## config.mk

```make
export PLATFORM = ihp-sg13g2
export DESIGN_NAME = acc_access_arbiter
export DESIGN_NICKNAME = d
export VERILOG_FILES = /design/src/rtl/acc_arb_pkg.sv /design/src/rtl/acc_access_arbiter_rr_arbiter.sv /design/src/rtl/acc_access_arbiter.sv
export SDC_FILE = /design/constraint.sdc
export NUM_CORES = 1
export LEC_CHECK = 0
export ABC_AREA = 1
export BUFFER_PORTS_ARGS = -buffer_cell sg13g2_buf_2
export CAP_MARGIN = 20
export CORE_ASPECT_RATIO = 0.75
export CORE_UTILIZATION = 53
export CTS_CLUSTER_DIAMETER = 200
export DETAILED_ROUTE_END_ITERATION = 6
export PLACE_DENSITY = 0.81
export SLEW_MARGIN = 30
export SYNTH_ARGS = -nofsm -noshare
export SYNTH_HDL_FRONTEND = slang
export SYNTH_SLANG_ARGS = --single-unit
```

## constraint.sdc

```tcl
create_clock -name clk -period 1.56 [get_ports clk]
set_input_delay 0.156 -clock clk [delete_from_list [all_inputs] [get_ports clk]]
set_output_delay 0.156 -clock clk [all_outputs]
set_load 0.02 [all_outputs]
```

## src/rtl/acc_arb_pkg.sv

```systemverilog
// Shared types and widths for the accumulator register-file access arbiter.
package acc_arb_pkg;

  localparam int DW         = 8;
  localparam int AW         = 2;
  localparam int ACC_ADDR_W = 13;

  typedef enum logic [1:0] {
    OP_READ  = 2'b00,
    OP_WRITE = 2'b01,
    OP_ADD   = 2'b10,
    OP_SUB   = 2'b11
  } op_e;

  typedef enum logic [1:0] {
    S_IDLE   = 2'b00,
    S_ACCESS = 2'b01,
    S_WB     = 2'b10,
    S_RESP   = 2'b11
  } state_e;

endpackage

```

## src/rtl/acc_access_arbiter_rr_arbiter.sv

```systemverilog
// Combinational round-robin picker: the first asserted request at or above
// ptr_i, wrapping around. The pointer register itself belongs to the parent.
module rr_arbiter #(
  parameter int NREQ = 2,
  parameter int PW   = (NREQ > 1) ? $clog2(NREQ) : 1
) (
  input  logic [NREQ-1:0] req_i,
  input  logic [PW-1:0]   ptr_i,
  input  logic            en_i,
  output logic [NREQ-1:0] gnt_o,
  output logic [PW-1:0]   gnt_idx_o
);

  logic [PW-1:0] cand;
  logic          found;

  always_comb begin
    gnt_o     = '0;
    gnt_idx_o = '0;
    cand      = '0;
    found     = 1'b0;
    for (int off = 0; off < NREQ; off++) begin
      cand = PW'((int'(ptr_i) + off) % NREQ);
      if (en_i && !found && req_i[cand]) begin
        found        = 1'b1;
        gnt_o[cand]  = 1'b1;
        gnt_idx_o    = cand;
      end
    end
  end

endmodule

```

## src/rtl/acc_access_arbiter.sv

```systemverilog
// Shares the 4x8 accumulator register file between NREQ requesters with
// READ/WRITE/ADD/SUB operations. Define ACC_ARB_SAT_EN for saturating ADD/SUB.
module acc_access_arbiter
  import acc_arb_pkg::*;
#(
  parameter int NREQ = 2
) (
  input  logic                  clk,
  input  logic                  rst,
  input  logic [NREQ-1:0]       req_valid,
  output logic [NREQ-1:0]       req_ready,
  input  logic [2*NREQ-1:0]     req_op,
  input  logic [AW*NREQ-1:0]    req_idx,
  input  logic [DW*NREQ-1:0]    req_wdata,
  output logic [NREQ-1:0]       rsp_valid,
  output logic [DW-1:0]         rsp_data,
  output logic                  rsp_flag,
  output logic [ACC_ADDR_W-1:0] acc_addr,
  output logic [DW-1:0]         acc_wdata,
  output logic                  acc_we,
  input  logic [DW-1:0]         acc_rdata,
  output logic                  busy
);

  localparam int PW = (NREQ > 1) ? $clog2(NREQ) : 1;

  state_e                  state_q;
  op_e                     op_q;
  logic [DW-1:0]           wdata_q;
  logic [PW-1:0]           id_q;
  logic [PW-1:0]           ptr_q;
  logic                    flag_q;
  logic [ACC_ADDR_W-1:0]   acc_addr_q;
  logic [DW-1:0]           acc_wdata_q;
  logic                    acc_we_q;
  logic [NREQ-1:0]         rsp_valid_q;
  logic [DW-1:0]           rsp_data_q;
  logic                    rsp_flag_q;

  logic [NREQ-1:0]         gnt;
  logic [PW-1:0]           gnt_idx;
  op_e                     sel_op;
  logic [AW-1:0]           sel_idx;
  logic [DW-1:0]           sel_wdata;
  logic [DW:0]             wide_d;
  logic [DW-1:0]           res_d;
  logic                    flag_d;

  rr_arbiter #(.NREQ(NREQ), .PW(PW)) u_rr (
    .req_i     (req_valid),
    .ptr_i     (ptr_q),
    .en_i      (state_q == S_IDLE),
    .gnt_o     (gnt),
    .gnt_idx_o (gnt_idx)
  );

  assign req_ready = gnt;
  assign sel_op    = op_e'(req_op[int'(gnt_idx)*2 +: 2]);
  assign sel_idx   = req_idx[int'(gnt_idx)*AW +: AW];
  assign sel_wdata = req_wdata[int'(gnt_idx)*DW +: DW];

  // One extra bit on the add/subtract carries the carry-out or borrow.
  always_comb begin
    wide_d = (op_q == OP_SUB) ? ({1'b0, acc_rdata} - {1'b0, wdata_q})
                              : ({1'b0, acc_rdata} + {1'b0, wdata_q});
    flag_d = wide_d[DW];
    res_d  = wide_d[DW-1:0];
`ifdef ACC_ARB_SAT_EN
    if (flag_d) res_d = (op_q == OP_SUB) ? '0 : '1;
`endif
  end

  always_ff @(posedge clk or posedge rst) begin
    if (rst) begin
      state_q     <= S_IDLE;
      op_q        <= OP_READ;
      wdata_q     <= '0;
      id_q        <= '0;
      ptr_q       <= '0;
      flag_q      <= 1'b0;
      acc_addr_q  <= '0;
      acc_wdata_q <= '0;
      acc_we_q    <= 1'b0;
      rsp_valid_q <= '0;
      rsp_data_q  <= '0;
      rsp_flag_q  <= 1'b0;
    end else begin
      rsp_valid_q <= '0;
      case (state_q)
        S_IDLE: begin
          if (|gnt) begin
            op_q        <= sel_op;
            wdata_q     <= sel_wdata;
            id_q        <= gnt_idx;
            ptr_q       <= (int'(gnt_idx) == NREQ - 1) ? '0 : gnt_idx + 1'b1;
            acc_addr_q  <= ACC_ADDR_W'(sel_idx);
            acc_we_q    <= (sel_op == OP_WRITE);
            acc_wdata_q <= (sel_op == OP_WRITE) ? sel_wdata : '0;
            state_q     <= S_ACCESS;
          end
        end
        S_ACCESS: begin
          if (op_q == OP_ADD || op_q == OP_SUB) begin
            acc_we_q    <= 1'b1;
            acc_wdata_q <= res_d;
            flag_q      <= flag_d;
            state_q     <= S_WB;
          end else begin
            acc_we_q    <= 1'b0;
            acc_addr_q  <= '0;
            acc_wdata_q <= '0;
            rsp_valid_q <= NREQ'(1) << id_q;
            rsp_data_q  <= (op_q == OP_WRITE) ? wdata_q : acc_rdata;
            rsp_flag_q  <= 1'b0;
            state_q     <= S_RESP;
          end
        end
        // acc_wdata_q still holds the result being written back this cycle.
        S_WB: begin
          acc_we_q    <= 1'b0;
          acc_addr_q  <= '0;
          acc_wdata_q <= '0;
          rsp_valid_q <= NREQ'(1) << id_q;
          rsp_data_q  <= acc_wdata_q;
          rsp_flag_q  <= flag_q;
          state_q     <= S_RESP;
        end
        S_RESP:  state_q <= S_IDLE;
        default: state_q <= S_IDLE;
      endcase
    end
  end

  assign acc_addr  = acc_addr_q;
  assign acc_wdata = acc_wdata_q;
  assign acc_we    = acc_we_q;
  assign rsp_valid = rsp_valid_q;
  assign rsp_data  = rsp_data_q;
  assign rsp_flag  = rsp_flag_q;
  assign busy      = (state_q != S_IDLE);

endmodule

```

Word-level counts from Yosys, hierarchy flattened --
Index checks and enable logic that the tools add are counted.
Word-level totals: bits in registers 48, input port bits 36, output and inout bits 36, logic and storage cells 86
Operators by class: add/sub/neg operators 4, $lt $le $gt $ge 4, equal/unequal tests 9, shift operators 4, multiplexer cells 35, bitwise gates (word level) 1, reduce and logical (&&, ||, !) cells 17
Operators with widths (count):
- $mux W8 | 5
- $pmux W13 S3 | 1
- $mux W13 | 2
- $pmux W8 S3 | 1
- $pmux W8 S2 | 1
- $shiftx A16 B5 Y8 | 1
- $mux W1 | 14
- $add A8 B8 Y9 | 1
- $mux W9 | 1
- $sub A8 B8 Y9 | 1
- $eq A2 B2 Y1 const B | 4
- $mux W2 | 4
- $pmux W2 S4 | 1
- $reduce_and A2 Y1 | 4
- $shiftx A4 B3 Y2 | 2
- $eq A2 B1 Y1 const B | 3
- $logic_and A1 B1 Y1 | 5
- $lt A1 B2 Y1 const B | 2
- $ne A2 B2 Y1 const B | 2
- $pmux W2 S2 | 1
- $reduce_bool A2 Y1 | 2
- $pmux W1 S3 | 1
- $reduce_and A3 Y1 | 1
- $reduce_bool A3 Y1 | 1
- 10 further kinds | 13

Logic depth before layout (Yosys ltp) --
Gate-level depths: netlist (run 1).
word-level depth 13, gate-level depth with buffers 19

Modules after synthesis --
From an unflattened synthesis (run 1), not the netlist that was laid out.
Unflattened totals: cells, all modules 310, area total of the unflattened synthesis 4171.0 um^2
By module, submodules not included:
- acc_access_arbiter | times used 1, cells each 301, area an instance 4083.9 um^2, sequential area each 1812.6 um^2
- rr_arbiter | times used 1, cells each 9, area an instance 87.1 um^2, sequential area each 0.0 um^2

Worst setup path after synthesis (run 1) --
No wires, ideal clock.
kind reg2reg, from reg op_q[0], to reg flag_q, arrival time 1.326 ns, data required time 1.439 ns, path slack 0.113 ns, stages on the path, launching flop included 20, buffers on the path 0, period minus slack after synthesis 1.447 ns, cells stage by stage dfrbpq_1 > nand2_2 > nand2_2 > nand2_2 > a21oi_1 > a21oi_2 > o21ai_1 > nand2_2 > nand2_2 > nand2_2 > nand2_2 > nand2_2 > nand2_2 > nand2_2 > nand2_2 > nand2_2 > nand2_2 > nand2_2 > nand3_1 > nand2_1
Between the ends: cells in the longest elaborated chain, start to end 3, elaborated cells between the ends (all ways) 5
RTL lines:
- start, declared | line acc_access_arbiter.sv:28 | op_e op_q;
- start signal, assigned | line acc_access_arbiter.sv:92 | op_q <= sel_op;
- $eq A2 B2 Y1 (on tied branches) | line acc_access_arbiter.sv:103, acc_access_arbiter.sv:64
- $logic_or A1 B1 Y1 | line acc_access_arbiter.sv:103 | if (op_q == OP_ADD || op_q == OP_SUB) begin
- $reduce_and A2 Y1 (no line)
- end signal, assigned | line acc_access_arbiter.sv:106 | flag_q <= flag_d;
- end, declared | line acc_access_arbiter.sv:32 | logic flag_q;
Several ways; a longest one is shown, not always the timed one. A chain may end at the register's enable or synchronous reset.

Final worst setup path (run 1) --
from reg op_q[1], to reg flag_q
Same word-level chain as after synthesis.

==> impl_metrics.ini, run 1 <==
[status]
run_status = finished clean

[layout]
final_cell_count_without_fillers = 408
layout.nets = 443
layout_cell_share_with_drive_strength_beyond_1_pct = 25.0
area_delta_synth_final_pct = 22.0
layout_common_cells = 65 x sg13g2_buf_2, 37 x sg13g2_nor2_1, 37 x sg13g2_o21ai_1
final_util_pct = 69.1
n_antenna_cell = 0
layout_commonest_cell = sg13g2_buf_2

[worst_setup_path]
critical_path.startpoint = op_q[1]
worst_setup_path_end_kind = flop
regToRegSetupSlack_ps = 10
timing.setup.critical_path_class = reg -> reg
arrival_time_at_the_worst_endpoint_ps = 1660
worstReg2RegStart = op_q[1]
crit-reg2reg-capture = flag_q
path_depth_of_the_worst_reg2reg_path = 18
worst_setup_path_start_kind = flop
worstPathMaxFanout = 7
cp.required_ps = 1670

[sta]
final_hold_viol_count = 0
finalCritPeriodShare_pct = 99.4
worst_hold_slack_ps = 140
slew_headroom_pct = 87.0
fanout_violations = 0
report.final.slew_viol_count = 0
max_slew.worst_pin.slew_ps = 326
finalSetupViolCount = 0
unrepaired_setup_endpoints_after_global_routing = yes
finClkSkew_ps = 4.11
final_period_minus_worst_setup_slack_ps = 1550
max_freq_mhz = 645

[global_routing]
grt_first_pass_wirelength_mm = 13.3
grt_antenna_before_repair = 0
grt_busiest_layer = Metal2
globalRouteTotalUtil_pct = 7.65
global_route.usage.metal3_pct = 14.4
grt.metal4_usage_pct = 0
first_global_vias = 2245
metal2_usage_pct = 16.4
grt_max_degree = 9
overflow = 0

[min_path]
hold_end = acc_addr[1]
hold_removal_path_class = in -> reg
hold_path_depth = 3
holdCritStartpoint = req_idx[1]

[routing]
routed_wire_length_per_instance_um = 20.7
vias = 2225
drtAntennaViolNets = 0
viasPerCell = 5.45
drc_violations_left = 0
drt_first_iter_violations = 113
wl_mm = 8.44
number_of_iterations_in_the_first_detailed_routing_pass = 4

[power_and_ir_drop]
ir_worst_vdd_mv = 12.9
final_total_power_mw = 4.92
power_per_cell_area_mw_per_mm2 = 974
leakage_dissipation_nw = 169

[clock_tree]
clk_pin_slew_worst_paths_ps = 40
clk_root_buffer_cell = sg13g2_buf_4
cts_tree = done
cts_hold_repair.buffers = 0
max-clock-path-buffers = 2
clock_latency_ps = 230
htree_num_levels = 3
tritoncts_sink_count = 37
cts_inserted_buffers = 9

[synthesis]
synth_warnings = 1
post_synth_and_or_nand_nor_area_fraction_pct = 24.9
postSynthRegisterBits = 37
synth_area_leader_cell = sg13g2_dfrbpq_1
synthMuxAreaShare_pct = 0.876
synth_top_cells_by_area = sg13g2_dfrbpq_1 44%, sg13g2_o21ai_1 8.1%, sg13g2_nor2_1 6.5%
syn_area_mm2 = 0.00414
largest_family_of_logic_cells_by_synthesized_area = simple AND/OR/NAND/NOR gates
synthXorXnorAreaFrac_pct = 3.51
synth_seq_area_share_pct = 43.8
syn_avg_cell_area_um2 = 13.4
netlist-cell-type-count = 24
synthesis.instances = 309
synth_top_area_share_pct = 43.8
compound_gate_fraction_of_synth_area_pct = 17.7

[run]
cap_violations = 0

[placement]
dpl.cell_count = 381
placed_wire_length_estimate_mm = 6.73
number_of_buffer_cells_added_on_primary_ports = 60
gpl.final_weighted_congestion = 0.533

[die]
die_x_um = 137
dieArea_mm2 = 0.0153
taps_inserted = 0
rows = 19
core_area_mm2 = 0.00731
boundaryPins = 72
die_height_um = 112
initial_utilization_pct = 56.7
## routing by layer
metal	up-vias	wire length, µm
Metal5	-	0
Metal4	0	237
Metal3	47	4390
Metal2	973	3810
Metal1	1205	-
## Yosys cell counts (all sizes together)
| cell type | instances |
|---|---|
| buf | 22 |
| dfrbpq | 37 |
| nand3b | 1 |
| nor2 | 38 |
| nand3 | 15 |
| a22oi | 7 |
| o21ai | 37 |
| and2 | 4 |
| tielo | 1 |
| nor3 | 2 |
| a21o | 2 |
| xnor2 | 10 |
| inv | 36 |
| nor2b | 4 |
| nand2b | 15 |
| nand2 | 45 |
| mux2 | 2 |
| a21oi | 31 |
## worst max-delay path, cell delays in order, from the launching register on
cell	delay, ps
sg13g2_dfrbpq_1	190
sg13g2_nand2_2	80
sg13g2_nand3_1	140
sg13g2_nand3_1	100
sg13g2_a21oi_2	80
sg13g2_o21ai_1	160
sg13g2_nand2_2	90
sg13g2_nand2_2	50
sg13g2_nand2_2	60
sg13g2_nand2_2	50
sg13g2_nand2_2	50
sg13g2_nand2_2	50
sg13g2_nand2_2	70
sg13g2_nand2_2	40
sg13g2_nand2_2	70
sg13g2_nand2_2	40
sg13g2_nand2_2	40
sg13g2_nand3_1	40
sg13g2_nand2_1	40
## worst max-delay path by stage
stage | slack, ps | to
5_1_grt | -140 | flag_q
4_1_cts | 10 | flag_q
2_1_floorplan | 110 | flag_q
6_report | 10 | flag_q
3_3_place_gp | 80 | flag_q
3_5_place_dp | -40 | flag_q
## kinds of logic (layout without fill, tap and decap cells)
kind of cell              Yosys count  in the layout
buffers and inverters              58            147
DFF                                37             37
and+or+nand+nor                   124            124
other                               1             11
xor gates and xnor gates           10             10
muxes                               2              2
AOI/OAI and AO/OA                  77             77
## power by group
group	internal (mW)	switching (mW)
Sequential	1.92	0.189
Clock	0.217	0.209
Combinational	0.935	1.45
## state kept, by name (all words and copies together) (netlist names), 2 cells and up
name and flops:
op_q 2, rsp_data 8, wdata_q 8, rsp_valid 2
acc_addr 2, acc_wdata 8, state_q 2
## timing repair
| action | CTS | global route |
|---|---|---|
| pin swaps | 4 | 13 |
| endpoints found under the hold margin | 0 | 0 |
| setup endpoints to repair | 2 | 9 |
| setup buffers | 4 | 13 |
| gates resized for setup | 1 | 5 |
## per-stage QoR
step           area (µm²)  setup TNS [ps]  worst slack [ps]
3_3_place_gp         4780               0              81.6
6_report             5050               0              9.84
4_1_cts              4960               0              12.7
3_5_place_dp         4780           -41.5             -41.1
5_1_grt              5050            -310              -135
2_1_floorplan        4210               0               113
## layout make-up
type	instances	area [µm²]
Clock buffer	9	131
Sequential cell	37	1820
Fill cell	369	2260
Multi-Input combinational cell	213	1960
Tie cell	11	79.8
Timing Repair Buffer	99	836
Clock inverter	3	16.3
Inverter	36	212
(Power assumes the default switching activity.)
==> run 2: changes to the inputs <==
--- a/config.mk
+++ b/config.mk
@@ -9,10 +9,12 @@
 export BUFFER_PORTS_ARGS = -buffer_cell sg13g2_buf_2
 export CAP_MARGIN = 20
 export CORE_ASPECT_RATIO = 0.75
-export CORE_UTILIZATION = 53
+export CORE_UTILIZATION = 55
+export CTS_BUF_LIST = sg13g2_buf_2
 export CTS_CLUSTER_DIAMETER = 200
 export DETAILED_ROUTE_END_ITERATION = 6
-export PLACE_DENSITY = 0.81
+export GPL_ROUTABILITY_DRIVEN = 0
+export PLACE_DENSITY = 0.84
 export SLEW_MARGIN = 30
 export SYNTH_ARGS = -nofsm -noshare
 export SYNTH_HDL_FRONTEND = slang
==> impl_metrics.ini, run 2 (synthesis gave the netlist of run 1 again) <==
[layout]
layout_commonest_cell = sg13g2_buf_2
n_antenna_cell = 0
layout_common_cells = 71 x sg13g2_buf_2, 44 x sg13g2_buf_1, 37 x sg13g2_nor2_1, 37 x sg13g2_o21ai_1, 35 x sg13g2_inv_1
layout_cell_share_with_drive_strength_beyond_1_pct = 23.6
area_delta_synth_final_pct = 22.0
fill_cells = 349
layout.nets = 450
final_cell_area_mm2 = 0.00505

[sta]
finalSetupViolCount = 1
final_period_minus_worst_setup_slack_ps = 1600
report.final.slew_viol_count = 0
timing.final.ws_setup_ps = -43.1
max_freq_mhz = 624
finClkSkew_ps = 4.62
finalCritPeriodShare_pct = 103
max_slew.worst_pin.slew_ps = 332
final_hold_viol_count = 0
final.setup.tns_ps = -43.1
unrepaired_setup_endpoints_after_global_routing = yes
fanout_violations = 0
slew_headroom_pct = 86.8

[routing]
drc_violations_left = 0
metal3_length_mm = 4.41
wl_metal4_um = 297
routed_wire_length_per_instance_um = 21.7
number_of_iterations_in_the_first_detailed_routing_pass = 4
vias = 2279
viasPerCell = 5.49
drtAntennaViolNets = 0
drt_first_iter_violations = 102
drt-metal2-wl_mm = 4.29
wl_mm = 9.00

[status]
run_status = finished, violations left
violated_checks = negative setup slack

[die]
initial_utilization_pct = 57.7
core_area_mm2 = 0.00717
die_height_um = 110
boundaryPins = 72
dieArea_mm2 = 0.0149
rows = 19
die_x_um = 135
taps_inserted = 0

[worst_setup_path]
crit-reg2reg-capture = flag_q
worstPathMaxFanout = 4
critPathSlowestCell = sg13g2_dfrbpq_2
cp.required_ps = 1700
regToRegSetupSlack_ps = -40
arrival_time_at_the_worst_endpoint_ps = 1740
crit_path_frequent_cell = sg13g2_nand2_2
worst_setup_path_start_kind = flop
crit_path_cell_trace = buf_1 > nand3_1 > nand3_1 > a21oi_2 > o21ai_1 > nand2_2 > nand2_2 > nand2_2 > nand2_2 > nand2_2 > nand2_2 > nand2_2 > nand2_2 > nand2_2 > nand3_1 > nand3_1 > nand2_1
worst_setup_path_end_kind = flop
cp_peak_stage_delay_ps = 220
timing.setup.critical_path_class = reg -> reg
path_depth_of_the_worst_reg2reg_path = 17
worstReg2RegStart = wdata_q[1]

[clock_tree]
clk_pin_slew_worst_paths_ps = 60
cts_inserted_buffers = 9
tritoncts_sink_count = 37
clock_latency_ps = 250
cts_tree = done
max-clock-path-buffers = 2
htree_num_levels = 3
clk_root_buffer_cell = sg13g2_buf_2

[global_routing]
grt_max_degree = 9
overflow = 0
first_global_vias = 2294
grt_first_pass_wirelength_mm = 13.8
globalRouteTotalUtil_pct = 8.20
grt_antenna_before_repair = 0

[min_path]
hold_path_depth = 3
holdCritStartpoint = req_valid[0]
hold_removal_path_class = in -> reg
hold_end = ptr_q

[placement]
placed_wire_length_estimate_mm = 7.06
placedInstanceArea_mm2 = 0.00479
number_of_buffer_cells_added_on_primary_ports = 60

[power_and_ir_drop]
leakage_dissipation_nw = 163
power_per_cell_area_mw_per_mm2 = 971
ir_worst_vdd_mv = 9.44

[run]
cap_violations = 0
run 2: cell types whose count changed in the layout (fill, tap and decap cells not counted), sizes merged:
cell,before,now
buf,108,115
run 2: cell type report:
| class | count | area (µm²) | area share [%] |
|---|---|---|---|
| Clock buffer | 9 | 81.6 | 1.62 |
| Clock inverter | 3 | 16.3 | 0.323 |
| Inverter | 36 | 214 | 4.24 |
| Multi-Input combinational cell | 213 | 1960 | 38.8 |
| Sequential cell | 37 | 1820 | 36.0 |
| Tie cell | 11 | 79.8 | 1.58 |
| Timing Repair Buffer | 106 | 882 | 17.5 |
run 2: worst max path at each step:
stage	startpoint	to	slack (ps)	cells past startpoint
6_report	wdata_q[1]	flag_q	-40	17
2_1_floorplan	op_q[0]	flag_q	110	19
3_5_place_dp	wdata_q[0]	flag_q	-20	15
3_3_place_gp	wdata_q[0]	flag_q	80	16
4_1_cts	op_q[0]	flag_q	3	18
5_1_grt	wdata_q[1]	flag_q	-190	17
run 2: stage by stage:
step	utilization (%)	instances	power, mW	setup WS, ps	hold slack [ps]
after floorplan	-	319	3.71	113	232
after global placement	66.9	384	4.26	80.5	236
after detailed placement	66.9	384	4.36	-19.1	246
after CTS	69.2	405	4.77	3.28	94.0
after global routing	70.4	415	5.26	-185	68.9
final	70.4	415	4.90	-43.1	109
run 2: what timing repair did:
action | CTS | global route
hold buffers | 0 | 0
endpoints found under the setup margin | 2 | 6
resized for setup | 2 | 5
pin swaps | 6 | 12
setup buffers | 9 | 12
run 2: critical path: cells and delay by family (launching register included):
kind                   cells  cell delay [ps]
AOI/OAI and AO/OA          2              230
and+or+nand+nor           14              970
DFF                        1              220
buffers and inverters      1               80
run 2: where the power goes:
part           switching [mW]  internal (mW)  total, mW
Combinational            1.51          0.967       2.48
Sequential              0.193           1.91       2.10
Clock                   0.206          0.119      0.325
Total                    1.91           3.00       4.90
run 2: routing by layer:
layer   vias to the layer above  share of wire, %  track usage [%]
Metal5                        -             0.044                0
Metal1                     1213                 -                -
Metal3                       67                49             14.9
Metal4                        2               3.3            0.154
Metal2                      997                48             18.0
==> run 3: changes to the inputs <==
--- a/config.mk
+++ b/config.mk
@@ -14,6 +14,7 @@
 export CTS_CLUSTER_DIAMETER = 200
 export DETAILED_ROUTE_END_ITERATION = 6
 export GPL_ROUTABILITY_DRIVEN = 0
+export GPL_TIMING_DRIVEN = 0
 export PLACE_DENSITY = 0.84
 export SLEW_MARGIN = 30
 export SYNTH_ARGS = -nofsm -noshare
==> impl_metrics.ini, run 3 (synthesis gave the netlist of run 1 again) <==
[sta]
finClkSkew_ps = 3.91
worst_hold_slack_ps = 114
finalCritPeriodShare_pct = 104
final_hold_viol_count = 0
final_period_minus_worst_setup_slack_ps = 1630
final.setup.tns_ps = -159
report.final.slew_viol_count = 0
unrepaired_setup_endpoints_after_global_routing = yes
max_freq_mhz = 615
timing.final.ws_setup_ps = -65.4
fanout_violations = 0
finalSetupViolCount = 3
slew_headroom_pct = 88.8
max_slew.worst_pin.slew_ps = 281

[power_and_ir_drop]
clock_power_share_pct = 6.3
ir_worst_vdd_mv = 9.31
power.share.combinational_pct = 52.6
power_frac_seq_pct = 41.1
netSwitchingPower_mw = 2.02
switching_share_pct = 39.3
internal_power_component_mw = 3.12
power_per_cell_area_mw_per_mm2 = 976
leakage_dissipation_nw = 149

[die]
dieArea_mm2 = 0.0149
rows = 19
taps_inserted = 0
die_x_um = 135
initial_utilization_pct = 57.7
die_height_um = 110
boundaryPins = 72
core_area_mm2 = 0.00717

[min_path]
hold_removal_path_class = in -> reg

[worst_setup_path]
timing.setup.critical_path_class = reg -> reg
cp.required_ps = 1700
crit_path_cell_trace = buf_1 > buf_1 > o21ai_1 > xnor2_1 > nor2_1 > o21ai_1 > nand2_2 > nand2_2 > nand2_2 > nand2_2 > nand2_2 > nand2_2 > nand2_2 > nand2_2 > nand2_2 > nand2_2 > nand2_2 > nand3_1 > nand2_1
worstPathMaxFanout = 3
crit_path_frequent_cell = sg13g2_nand2_2
arrival_time_at_the_worst_endpoint_ps = 1770
cp_peak_stage_delay_ps = 200
worst_setup_path_end_kind = flop
worst_setup_path_start_kind = flop
critPathSlowestCell = sg13g2_dfrbpq_2

[routing]
drtAntennaViolNets = 0
vias = 2375
wl_metal4_um = 367
drt_first_iter_violations = 176
viasPerCell = 5.40
routed_wire_length_per_instance_um = 21.6
number_of_iterations_in_the_first_detailed_routing_pass = 4
drt-metal2-wl_mm = 4.56
metal3_length_mm = 4.58
wl_mm = 9.51
drc_violations_left = 0

[layout]
final-seq-area_mm2 = 0.00182
multi_input_comb_area_mm2 = 0.00196
layout_cell_share_with_drive_strength_beyond_1_pct = 24.3
layout_commonest_cell = sg13g2_buf_2
n_antenna_cell = 0
final_cell_count_without_fillers = 440
fill_cells = 359
area_delta_synth_final_pct = 27.1
layout_common_cells = 74 x sg13g2_buf_2, 65 x sg13g2_buf_1, 37 x sg13g2_o21ai_1
layout.nets = 475

[status]
run_status = finished, violations left
violated_checks = negative setup slack

[run]
cap_violations = 0

[global_routing]
overflow = 0
grt_max_degree = 9
globalRouteTotalUtil_pct = 8.74
grt_antenna_before_repair = 0
first_global_vias = 2439
grt_first_pass_wirelength_mm = 14.6

[clock_tree]
cts_inserted_buffers = 9
cts_tree = done
clock_latency_ps = 250
htree_num_levels = 3
tritoncts_sink_count = 37
clk_root_buffer_cell = sg13g2_buf_2
cts_hold_repair.buffers = 0
max-clock-path-buffers = 2
clk_pin_slew_worst_paths_ps = 60

[placement]
dpl.cell_count = 396
placed_wire_length_estimate_mm = 7.47
number_of_buffer_cells_added_on_primary_ports = 60
run 3: final timing paths:
path	startpoint	endpoint	slack, ps	cells after the start
worst min register to register	id_q	rsp_valid[0]	260	1
worst max register to register	wdata_q[1]	flag_q	-70	19
worst min-delay path	req_idx[0]	acc_addr[0]	110	3
worst max-delay path	wdata_q[1]	flag_q	-70	19
max in group asynchronous	rst	id_q	760	5
min in group asynchronous	rst	wdata_q[7]	240	3
run 3: power by group through the flow:
stage | logic, mW | registers, mW | clock network, mW
floorplan | 1.49 | 2.22 | 0
global placement | 2.12 | 2.12 | 0
detailed placement | 2.30 | 2.13 | 0
CTS | 2.49 | 2.11 | 0.328
global route | 2.99 | 2.14 | 0.373
finish | 2.70 | 2.11 | 0.324
run 3: worst max-delay path: cells and delay by family, from the launching register on:
kind,cells,cell delay (ps)
flops,1,200
simple gates,14,800
buf+inv,2,150
compound gates,2,260
xor+xnor,1,120
run 3: stage by stage:
stage	worst slack (ps)	instance area (µm²)	utilization [%]	total power [mW]
floorplan	113	4210	-	3.71
global placement	-25.7	4760	66.3	4.24
detailed placement	-197	4880	68.1	4.44
CTS	1.44	5120	71.4	4.94
global route	-199	5260	73.4	5.51
finish	-65.4	5260	73.4	5.14
run 3: what timing repair did:
item	in CTS	in global routing
pin swaps	8	21
endpoints found under the setup margin	10	10
gates resized for setup	11	5
setup buffers	14	20
run 3: final cells by class:
| cell class | count | share of cell area [%] |
|---|---|---|
| plain buffers | 22 | 3.10 |
| clock buffers | 9 | 1.55 |
| clock inverters | 3 | 0.310 |
| inverters | 36 | 4.00 |
| multi-input cells | 213 | 37.3 |
| flip-flops and latches | 37 | 34.7 |
| tie cells | 11 | 1.52 |
| repair buffers | 109 | 17.5 |
run 3: routing by layer:
layer   global-route usage (%)  part of all wire, %
Metal5                       0                    0
Metal4                   0.154                  3.9
Metal3                    15.4                   48
Metal2                    19.8                   48
